<file path="src/rtl/micro_alpha_veryl_alu_sequencer.sv">
`timescale 1ns/1ps
// micro_alpha_veryl_alu_sequencer: runs a 1..MAX_WORDS x 16-bit operation word-serially through a shared external ALU.
//   clk, rst_n                       clock, asynchronous active-low reset
//   req_valid_i/req_ready_o          request handshake (ready only in IDLE)
//   req_operation_i                  0=NOP 1=ADD 2=SUB 3=AND 4=OR 5=XOR, 6/7 act as NOP
//   req_words_i, req_left_i,
//   req_right_i, req_cin_i           length in words (0 means 1), operands (word 0 in [15:0]), initial carry/borrow
//   alu_*_o / alu_result_i,
//   alu_cout_i                       drive and return of the shared combinational ALU
//   rsp_valid_o/rsp_ready_i          response handshake, rsp_result_o/rsp_cout_o held while waiting
//   busy_o                           high whenever not IDLE
module micro_alpha_veryl_alu_sequencer #(
   parameter int MAX_WORDS = 4
) (
   input  logic        clk,
   input  logic        rst_n,
   input  logic        req_valid_i,
   output logic        req_ready_o,
   input  logic [2:0]  req_operation_i,
   input  logic [2:0]  req_words_i,
   input  logic [63:0] req_left_i,
   input  logic [63:0] req_right_i,
   input  logic        req_cin_i,
   output logic [2:0]  alu_operation_o,
   output logic [15:0] alu_left_o,
   output logic [15:0] alu_right_o,
   output logic        alu_cin_o,
   input  logic [15:0] alu_result_i,
   input  logic        alu_cout_i,
   output logic        rsp_valid_o,
   input  logic        rsp_ready_i,
   output logic [63:0] rsp_result_o,
   output logic        rsp_cout_o,
   output logic        busy_o
);
   localparam logic [2:0] OP_NOP = 3'd0;
   localparam logic [2:0] OP_ADD = 3'd1;
   localparam logic [2:0] OP_SUB = 3'd2;
   localparam logic [2:0] OP_XOR = 3'd5;
   typedef enum logic [1:0] {IDLE, RUN, DONE} state_t;
   state_t      state_q, state_d;
   logic [1:0]  k_q, k_d;
   logic [2:0]  n_q, n_d;
   logic [2:0]  op_q, op_d;
   logic [63:0] left_q, left_d, right_q, right_d, res_q, res_d;
   logic        carry_q, carry_d;
   logic        run, arith;
   assign run   = state_q == RUN;
   assign arith = op_q == OP_ADD || op_q == OP_SUB;
   always_ff @(posedge clk or negedge rst_n) begin
      if (!rst_n) begin
         state_q <= IDLE;
         k_q     <= '0;
         n_q     <= '0;
         op_q    <= OP_NOP;
         left_q  <= '0;
         right_q <= '0;
         res_q   <= '0;
         carry_q <= 1'b0;
      end else begin
         state_q <= state_d;
         k_q     <= k_d;
         n_q     <= n_d;
         op_q    <= op_d;
         left_q  <= left_d;
         right_q <= right_d;
         res_q   <= res_d;
         carry_q <= carry_d;
      end
   end
   // carry_q starts as the request cin, so word 0 and later words share one carry path
   always_comb begin
      state_d = state_q;
      k_d     = k_q;
      n_d     = n_q;
      op_d    = op_q;
      left_d  = left_q;
      right_d = right_q;
      res_d   = res_q;
      carry_d = carry_q;
      case (state_q)
         IDLE: if (req_valid_i) begin
            state_d = RUN;
            k_d     = '0;
            n_d     = req_words_i == 3'd0 ? 3'd1 :
                      int'(req_words_i) > MAX_WORDS ? 3'(MAX_WORDS) : req_words_i;
            op_d    = req_operation_i > OP_XOR ? OP_NOP : req_operation_i;
            left_d  = req_left_i;
            right_d = req_right_i;
            carry_d = req_cin_i;
            res_d   = '0;
         end
         RUN: begin
            res_d[{k_q, 4'b0} +: 16] = alu_result_i;
            carry_d = alu_cout_i;
            k_d     = k_q + 2'd1;
            if ({1'b0, k_q} == n_q - 3'd1) state_d = DONE;
         end
         DONE: if (rsp_ready_i) state_d = IDLE;
         default: state_d = IDLE;
      endcase
   end
   assign req_ready_o     = state_q == IDLE;
   assign busy_o          = state_q != IDLE;
   assign rsp_valid_o     = state_q == DONE;
   assign rsp_result_o    = res_q;
   assign rsp_cout_o      = arith && carry_q;
   assign alu_operation_o = run ? op_q : OP_NOP;
   assign alu_left_o      = run ? left_q[{k_q, 4'b0} +: 16] : 16'd0;
   assign alu_right_o     = run ? right_q[{k_q, 4'b0} +: 16] : 16'd0;
   assign alu_cin_o       = run && arith && carry_q;
endmodule

</file>
<file path="config.mk">
export PLATFORM = asap7
export DESIGN_NAME = micro_alpha_veryl_alu_sequencer
export DESIGN_NICKNAME = d
export VERILOG_FILES = /design/src/rtl/micro_alpha_veryl_alu_sequencer.sv
export SDC_FILE = /design/constraint.sdc
export NUM_CORES = 1
export LEC_CHECK = 0
export ABC_AREA = 1
export CAP_MARGIN = 20
export CORE_MARGIN = 1
export CORE_UTILIZATION = 58
export CORNER = BC
export CTS_CLUSTER_DIAMETER = 8
export DETAILED_ROUTE_END_ITERATION = 7
export DONT_BUFFER_PORTS = 1
export GPL_ROUTABILITY_DRIVEN = 0
export PLACE_DENSITY_LB_ADDON = 0.1
export SYNTH_ARGS = -nofsm -noshare
export SYNTH_HDL_FRONTEND = slang
export SYNTH_SLANG_ARGS = --single-unit
</file>
<file path="constraint.sdc">
# times in ps, capacitances in fF
create_clock -name clk -period 195 [get_ports clk]
set_input_delay 19.5 -clock clk [delete_from_list [all_inputs] [get_ports clk]]
set_output_delay 19.5 -clock clk [all_outputs]
set_load 10 [all_outputs]
</file>
==> impl_metrics.yaml, run 1 <==
floorplan:
  start_util: 0.592
  dieArea_um2: 313
  std_cell_rows: 57
  die_x_um: 17.7
  core-area_um2: 241
  die_h_um: 17.7
  ios: 260
placement:
  portBuffers: 0
  hpwl_mm: 2.14
  post_dp_cell_area_um2: 154
  dp.cells: 1252
  dpl_worst_slack_ps: 2.29
yosys:
  yosysSeqAreaShare: 0.539
  synthTopCellsByArea: "DFFASRHQNx1 54%, AO21x1 10%, NOR2x1 10%"
  ys.flop_type: "DFFASRHQNx1"
  synth.most_common_cell: "DFFASRHQNx1"
  yosysWarnings: 1
  yosysTopAreaCellShare: 0.539
  syn_area_per_cell_um2: 0.148
  synth_top_cell_by_area: "DFFASRHQNx1"
  syn_inst: 963
  synthTopCellsByCount: "203 x DFFASRHQNx1, 192 x INVx1, 166 x AO21x1, 166 x NOR2x1, 66 x AO22x1"
  netlist-cell-type-count: 27
  ys_ff_latch: 203
  netlist_area_um2: 143
  async_flop_share: 1.00
layout:
  nets: 1950
  multi_input_area_um2: 53.8
  syn_to_final_growth_pct: 48.4
  final_cells: 1921
  fin_area_um2: 212
  fillCellCount: 770
  drive_gt1_frac: 0.434
  seq_area_um2: 77.0
  diodes: 0
  utilization: 0.879
sta:
  layout_min_cycle_time_ps: 253
  fmaxAchievable_mhz: 3950
  setup_viol: 40
  fin_setup_tns_ps: -1807
  skew_ps: 4.46
  slew_violations: 0
  finalHoldViolCount: 85
  rsz0062_at_grt: "yes"
  post-route-period-util: 1.30
  hold-worst-slack_ps: -15.1
  postLayoutSetupSlackWorst_ps: -58.4
  slew_headroom: 0.365
  worstMarginPinSlew_ps: 203
setup_path:
  reg2reg_from: "state_q[1]$_DFFE_PN0P_"
  cp_max_fo: 20
  reg2reg_depth: 6
  critPathLaunchType: "flop"
  path_class: "flop to output port"
  r2r_setup_slack_ps: 0.1
  endpoint_kind: "output port"
  regToRegEndpoint: "right_q[59]$_DFFE_PN0P_"
  cp.required_ps: 176
  cp.arrival_ps: 234
run_status:
  failed_checks: "negative hold slack, negative setup slack"
  status: "complete, but fails checks"
clocking:
  cts_tree: "built"
  cts.sinks: 203
  cts_made_buffers: 23
  cts_max_path_buffers: 3
  htreeDepth: 1
  worstSkewPairLatency_ps: 70
  path_clk_slew_ps: 13
  cts-root-buf: "BUFx4"
route:
  wl_m3_mm: 2.36
  wl_mm: 4.53
  route.m4.wl_um: 699
  vias: 13266
  m2_length_mm: 1.24
  dr.pass1.iters: 4
  drc: 0
  vias_per_cell: 6.91
  wire_per_inst_um: 2.36
  antenna_left: 0
  drtIter0Drc: 402
grt:
  grt_pass1_vias: 9959
  m3_usage: 0.258
  grt_max_degree: 188
  grt_pass1_wl_mm: 5.16
  busiest_layer: "M2"
  grt_use_m4: 0.0373
  grt_use_m2: 0.278
  track_usage: 0.125
  grt_overflow_total: 0
run:
  cap_violations: 0
power_and_ir_drop:
  leakagePower_nw: 98.2
  ir_drop_mv: 26.4
  power_density_nw_per_um2: 51500
  power_mw: 10.9
min_path:
  min_path_type: "primary input to flop"
  whs_path_depth: 4
  min_to: "right_q[40]$_DFFE_PN0P_"
  worstHoldStart: "req_right_i[40]"
==> state kept, by name (all words and copies together) (netlist names) <==
| name | cells |
|---|---|
| carry_q | 1 |
| k_q | 2 |
| left_q | 64 |
| n_q | 3 |
| op_q | 3 |
| right_q | 64 |
| rsp_result_o | 64 |
| state_q | 2 |
==> power by group <==
group	switching, mW	total (mW)	internal [mW]	leakage, nW
clock	0.562	1.34	0.778	5.13
combinational	3.88	6.33	2.46	70.3
sequential	0.667	3.23	2.56	22.8
==> metal layers <==
metal,part of all wire,vias up
M1,-,4553
M2,0.27,6952
M3,0.52,1538
M4,0.15,223
M5,0.052,0
M6,0,0
M7,0,-
==> worst max path at each step <==
stage	from	end	slack (ps)	depth (start not counted)
global placement	state_q[0]$_DFFE_PN0P_	rsp_result_o[59]$_DFFE_PN0P_	6	5
floorplan	state_q[0]$_DFFE_PN0P_	alu_left_o[15]	7	4
finish	k_q[0]$_DFFE_PN0P_	alu_left_o[0]	-58	5
global route	k_q[0]$_DFFE_PN0P_	alu_right_o[8]	-64	5
detailed placement	state_q[0]$_DFFE_PN0P_	rsp_result_o[54]$_DFFE_PN0P_	2	5
CTS	k_q[0]$_DFFE_PN0P_	alu_left_o[15]	-55	6
==> layout make-up <==
cell class,instances,area share
flip-flops and latches,203,0.363
repair buffers,662,0.256
multi-input cells,505,0.254
tie cells,203,0.0419
inverters,196,0.0413
clock buffers,38,0.0283
well taps,114,0.0157
==> cells by family after synthesis <==
| group | count (synthesis) | share of synthesized area |
|---|---|---|
| compound gates | 304 | 0.234 |
| xor+xnor | 3 | 0.00337 |
| buf+inv | 255 | 0.0966 |
| flops | 203 | 0.539 |
| other cells | 1 | 0.000306 |
| simple gates | 197 | 0.127 |
==> critical path, stage by stage, from the launching register on <==
cell and delay (ps):
DFFASRHQNx1 46, BUFx3 20, BUFx4f 24, NOR2x1 15, AO21x1 19, AO22x2 32
==> cell usage in the layout, fill, tap and decap left out, types with 2 or more instances in the layout <==
cell type and n:
BUFx2 588, DFFASRHQNx1 203, TIEHIx1 203, INVx1 190, AO21x1 166, NOR2x1 157, OAI22x1 64, AO22x2 45
BUFx6f 31, BUFx8 28, BUFx3 28, AO22x1 21, NOR2x2 10, NAND2x1 7, NAND2x2 7, AND3x1 6
BUFx16f 6, AND3x4 5, BUFx4 5, BUFx4f 5, AND2x4 4, BUFx12f 4, OA21x2 3, AOI21x1 3
BUFx12 3, INVx2 2, INVx3 2, INVx4 2, XOR2x2 2
==> timing repair <==
| action | in CTS | in global routing |
|---|---|---|
| gates cloned | 3 | 8 |
| endpoints found under the setup margin | 47 | 153 |
| endpoints found under the hold margin | 406 | 177 |
| setup buffers | 15 | 22 |
| pin swaps | 21 | 7 |
| hold buffers | 262 | 322 |
Note: power is estimated with default switching activity, not from simulation.
==> run 2: changes to the inputs <==
CORE_MARGIN = unset   (was 1)
clock period = 240 ps   (was 195 ps; I/O delays follow)
==> impl_metrics.yaml, run 2 (same netlist as run 1, synthesis figures left out) <==
run_status:
  status: "complete, but fails checks"
  failed_checks: "negative hold slack, negative setup slack"
setup_path:
  path_buf_inv: 3
  cp.required_ps: 216
  crit_slowest_cell: "DFFASRHQNx1"
  max_stage_delay_ps: 43
  path_cells: "BUFx3, BUFx6f, NOR2x1, AO21x1, AO22x2, BUFx6f"
  endpoint_kind: "output port"
  cp.arrival_ps: 241
  cp_max_fo: 28
  critPathLaunchType: "flop"
  cpLargestDelayFamily: "buffers and inverters"
  path_class: "flop to output port"
  crit_top_cell: "BUFx6f"
clocking:
  path_clk_slew_ps: 13
  htreeDepth: 1
  cts.sinks: 203
  worstSkewPairLatency_ps: 71
  cts_max_path_buffers: 3
  cts_tree: "built"
  cts-root-buf: "BUFx4"
  cts_made_buffers: 24
route:
  dr.pass1.iters: 4
  wl_mm: 4.65
  wire_per_inst_um: 2.40
  drtIter0Drc: 367
  vias_per_cell: 6.95
  vias: 13469
  antenna_left: 0
  drc: 0
floorplan:
  die_x_um: 17.7
  die_h_um: 17.7
  std_cell_rows: 57
  start_util: 0.592
  dieArea_um2: 313
  core-area_um2: 241
  ios: 260
sta:
  worstMarginPinSlew_ps: 183
  postLayoutSetupSlackWorst_ps: -25.3
  skew_ps: 3.04
  hold-worst-slack_ps: -22.9
  slew_violations: 0
  slew_headroom: 0.428
  finalHoldViolCount: 61
  layout_min_cycle_time_ps: 265
  rsz0062_at_grt: "yes"
  post-route-period-util: 1.11
  setup_viol: 49
  fmaxAchievable_mhz: 3770
layout:
  syn_to_final_growth_pct: 48.4
  final_common_cell: "BUFx2"
  diodes: 0
  drive_gt1_frac: 0.433
  nets: 1968
  fillCellCount: 738
  final_cell_mix: "595 x BUFx2, 203 x DFFASRHQNx1, 203 x TIEHIx1, 190 x INVx1, 166 x AO21x1"
  fin_area_um2: 212
min_path:
  min_path_type: "primary input to flop"
placement:
  post_dp_cell_area_um2: 157
  hpwl_mm: 2.09
  portBuffers: 0
power_and_ir_drop:
  power_density_nw_per_um2: 45900
  leakagePower_nw: 98.0
  ir_drop_mv: 23.0
grt:
  grt_max_degree: 188
  track_usage: 0.124
  grt_pass1_wl_mm: 5.09
  grt_pass1_vias: 9792
  grt_overflow_total: 0
run:
  cap_violations: 0
==> run 2: power breakdown <==
| part | switching, mW | leakage, nW | internal, mW | total (mW) |
|---|---|---|---|---|
| clock network | 0.456 | 4.72 | 0.583 | 1.04 |
| registers | 0.538 | 22.8 | 2.08 | 2.62 |
| logic | 3.40 | 70.5 | 2.67 | 6.07 |
==> run 2: timing repair <==
item	in CTS	in global routing
endpoints found under the hold margin	406	216
endpoints found under the setup margin	34	51
pin swaps	1	16
setup buffers	6	20
hold buffers	265	324
cloned	7	6
==> run 2: path summary, 6_finish.rpt <==
kind	from	slack (ps)	cells after the start	endpoint
max	k_q[0]$_DFFE_PN0P_	-25	6	alu_left_o[4]
min	req_left_i[30]	-23	3	left_q[30]$_DFFE_PN0P_
max reg2reg	state_q[1]$_DFFE_PN0P_	-16	7	left_q[3]$_DFFE_PN0P_
min reg2reg	rsp_result_o[22]$_DFFE_PN0P_	38	1	rsp_result_o[22]$_DFFE_PN0P_
max in group asynchronous	rst_n	117	8	right_q[61]$_DFFE_PN0P_
min in group asynchronous	rst_n	6	6	right_q[7]$_DFFE_PN0P_
==> run 2: worst register-to-register path, delay by kind of cell (launching register included) <==
kind / cells / stage delay (ps)
compound gates: 1 / 15
buf+inv: 4 / 87
flops: 1 / 58
simple gates: 2 / 81
==> run 2: per-stage QoR <==
step                std cells  setup slack [ps]  setup TNS (ps)  total power [mW]   util
detailed placement       1270              20.1               0              6.95  0.650
global placement         1270              21.6               0              6.92  0.650
floorplan                1165              39.1               0              6.27      -
CTS                      1585             -21.8            -645              8.70  0.763
finish                   1937             -25.3            -753              9.73  0.879
global route             1937             -31.3           -1011              9.91  0.879
==> run 2: area by class of cell <==
type	count	area, µm²	share of cell area
clock buffer	37	5.60	0.0264
tie	203	8.88	0.0419
sequential	203	77.0	0.363
tap	114	3.32	0.0157
multi-input combinational	509	53.5	0.253
timing repair buffer	675	54.8	0.259
inverter	196	8.78	0.0414
==> run 2: metal layers <==
metal  track usage  wire [µm]  vias up
M1               -          -     4591
M2           0.287       1270     7038
M6               0          1        2
M4          0.0432        741      267
M5          0.0392        253        2
M7               0          3        -
M3           0.243       2380     1569
==> run 3: changes to the inputs <==
CTS_CLUSTER_SIZE = 12   (was unset)
RECOVER_POWER = 100   (was unset)
==> impl_metrics.yaml, run 3 (same netlist as run 1, synthesis figures left out) <==
setup_path:
  crit_start: "rst_n"
  path_class: "primary input to async pin"
  cp.required_ps: 357
  reg2reg_from: "state_q[1]$_DFFE_PN0P_"
  cp.arrival_ps: 491
  critPathLaunchType: "primary input"
  endpoint_kind: "async pin"
  cp_max_fo: 191
placement:
  post_dp_cell_area_um2: 157
  dpl_worst_slack_ps: 20.1
  portBuffers: 0
  dp.cells: 1270
  hpwl_mm: 2.09
sta:
  setup_viol: 160
  layout_min_cycle_time_ps: 374
  skew_ps: 3.43
  postLayoutSetupSlackWorst_ps: -134
  post-route-period-util: 1.56
  fin_setup_tns_ps: -11444
  slew_headroom: -2.55
  slew_violations: 192
  finalHoldViolCount: 26
  worstMarginPinSlew_ps: 1134
  rsz0062_at_grt: "yes"
  fmaxAchievable_mhz: 2680
  hold-worst-slack_ps: -19.5
clocking:
  cts_tree: "built"
  cts.sinks: 203
  cts_made_buffers: 20
  path_clk_slew_ps: 13
  cts_max_path_buffers: 3
  cts-root-buf: "BUFx4"
  worstSkewPairLatency_ps: 68
  htreeDepth: 1
route:
  dr.pass1.iters: 4
  drc: 0
  antenna_left: 0
  drtIter0Drc: 306
  vias: 12827
  wire_per_inst_um: 2.27
  vias_per_cell: 6.75
  wl_mm: 4.30
power_and_ir_drop:
  ir_drop_mv: 18.9
  power_density_nw_per_um2: 43900
  leakagePower_nw: 93.7
layout:
  syn_to_final_growth_pct: 45.0
  diodes: 0
  nets: 1942
  fin_area_um2: 207
  final_common_cell: "BUFx2"
  drive_gt1_frac: 0.426
  final_cell_mix: "583 x BUFx2, 203 x DFFASRHQNx1, 203 x TIEHIx1, 190 x INVx1, 166 x AO21x1"
  final_cells: 1900
grt:
  grt_pass1_vias: 9768
  grt_pass1_wl_mm: 5.12
  grt_max_degree: 192
  grt_overflow_total: 0
  track_usage: 0.124
min_path:
  min_path_type: "primary input to flop"
  worstHoldStart: "req_right_i[25]"
floorplan:
  die_h_um: 17.7
  core-area_um2: 241
  dieArea_um2: 313
  die_x_um: 17.7
  ios: 260
  start_util: 0.592
  std_cell_rows: 57
run_status:
  status: "complete, but fails checks"
  failed_checks: "negative hold slack, max-capacitance violations, max-slew violations, negative setup slack"
run:
  cap_violations: 1
run 3: cell count changes in the layout (fill, tap and decap cells not counted), sizes merged:
cell / change
AND2: -3
BUF: -34
run 3: layout make-up:
cell class / instances / area [µm²]
Tap cell: 114 / 3.32
Timing Repair Buffer: 656 / 52.1
Inverter: 196 / 8.78
Tie cell: 203 / 8.88
Clock buffer: 22 / 3.53
Sequential cell: 203 / 77.0
Fill cell: 818 / 34.0
Multi-Input combinational cell: 506 / 53.5
run 3: worst paths after layout:
check	cells after the start	slack (ps)	to
hold reg to reg	1	38	rsp_result_o[9]$_DFFE_PN0P_
hold / removal	3	-19	right_q[25]$_DFFE_PN0P_
min in group asynchronous	3	11	right_q[10]$_DFFE_PN0P_
setup reg to reg	7	-6	left_q[19]$_DFFE_PN0P_
max in group clk	6	-17	alu_right_o[10]
setup / recovery	3	-134	k_q[1]$_DFFE_PN0P_
run 3: where the power goes:
group / internal [mW] / switching, mW
Clock: 0.374 / 0.414
Sequential: 2.10 / 0.531
Combinational: 2.41 / 3.26
Total: 4.89 / 4.21
run 3: timing repair:
action	CTS	global route
pin swaps	2	12
endpoints found under the hold margin	406	207
setup buffers	16	4
gates cloned	4	2
endpoints found under the setup margin	34	34
hold buffers	265	317
run 3: critical path: stages:
cell   delay (ps)
BUFx2          10
BUFx2          12
BUFx2         110
run 3: per-stage QoR:
step	util	hold WS [ps]	total power, mW
2_1_floorplan	-	7.10	6.27
3_3_place_gp	0.650	15.1	6.92
3_5_place_dp	0.650	15.0	6.95
4_1_cts	0.757	-36.0	8.50
5_1_grt	0.859	-21.5	9.27
6_report	0.859	-19.5	9.09
run 3: routing by layer:
metal / track usage / routed length [µm] / share of wire
M2: 0.280 / 1220 / 0.28
M3: 0.248 / 2240 / 0.52
M4: 0.0457 / 618 / 0.14
M5: 0.0379 / 226 / 0.053
M6: 0 / 0 / 0
M7: 0 / 0 / 0
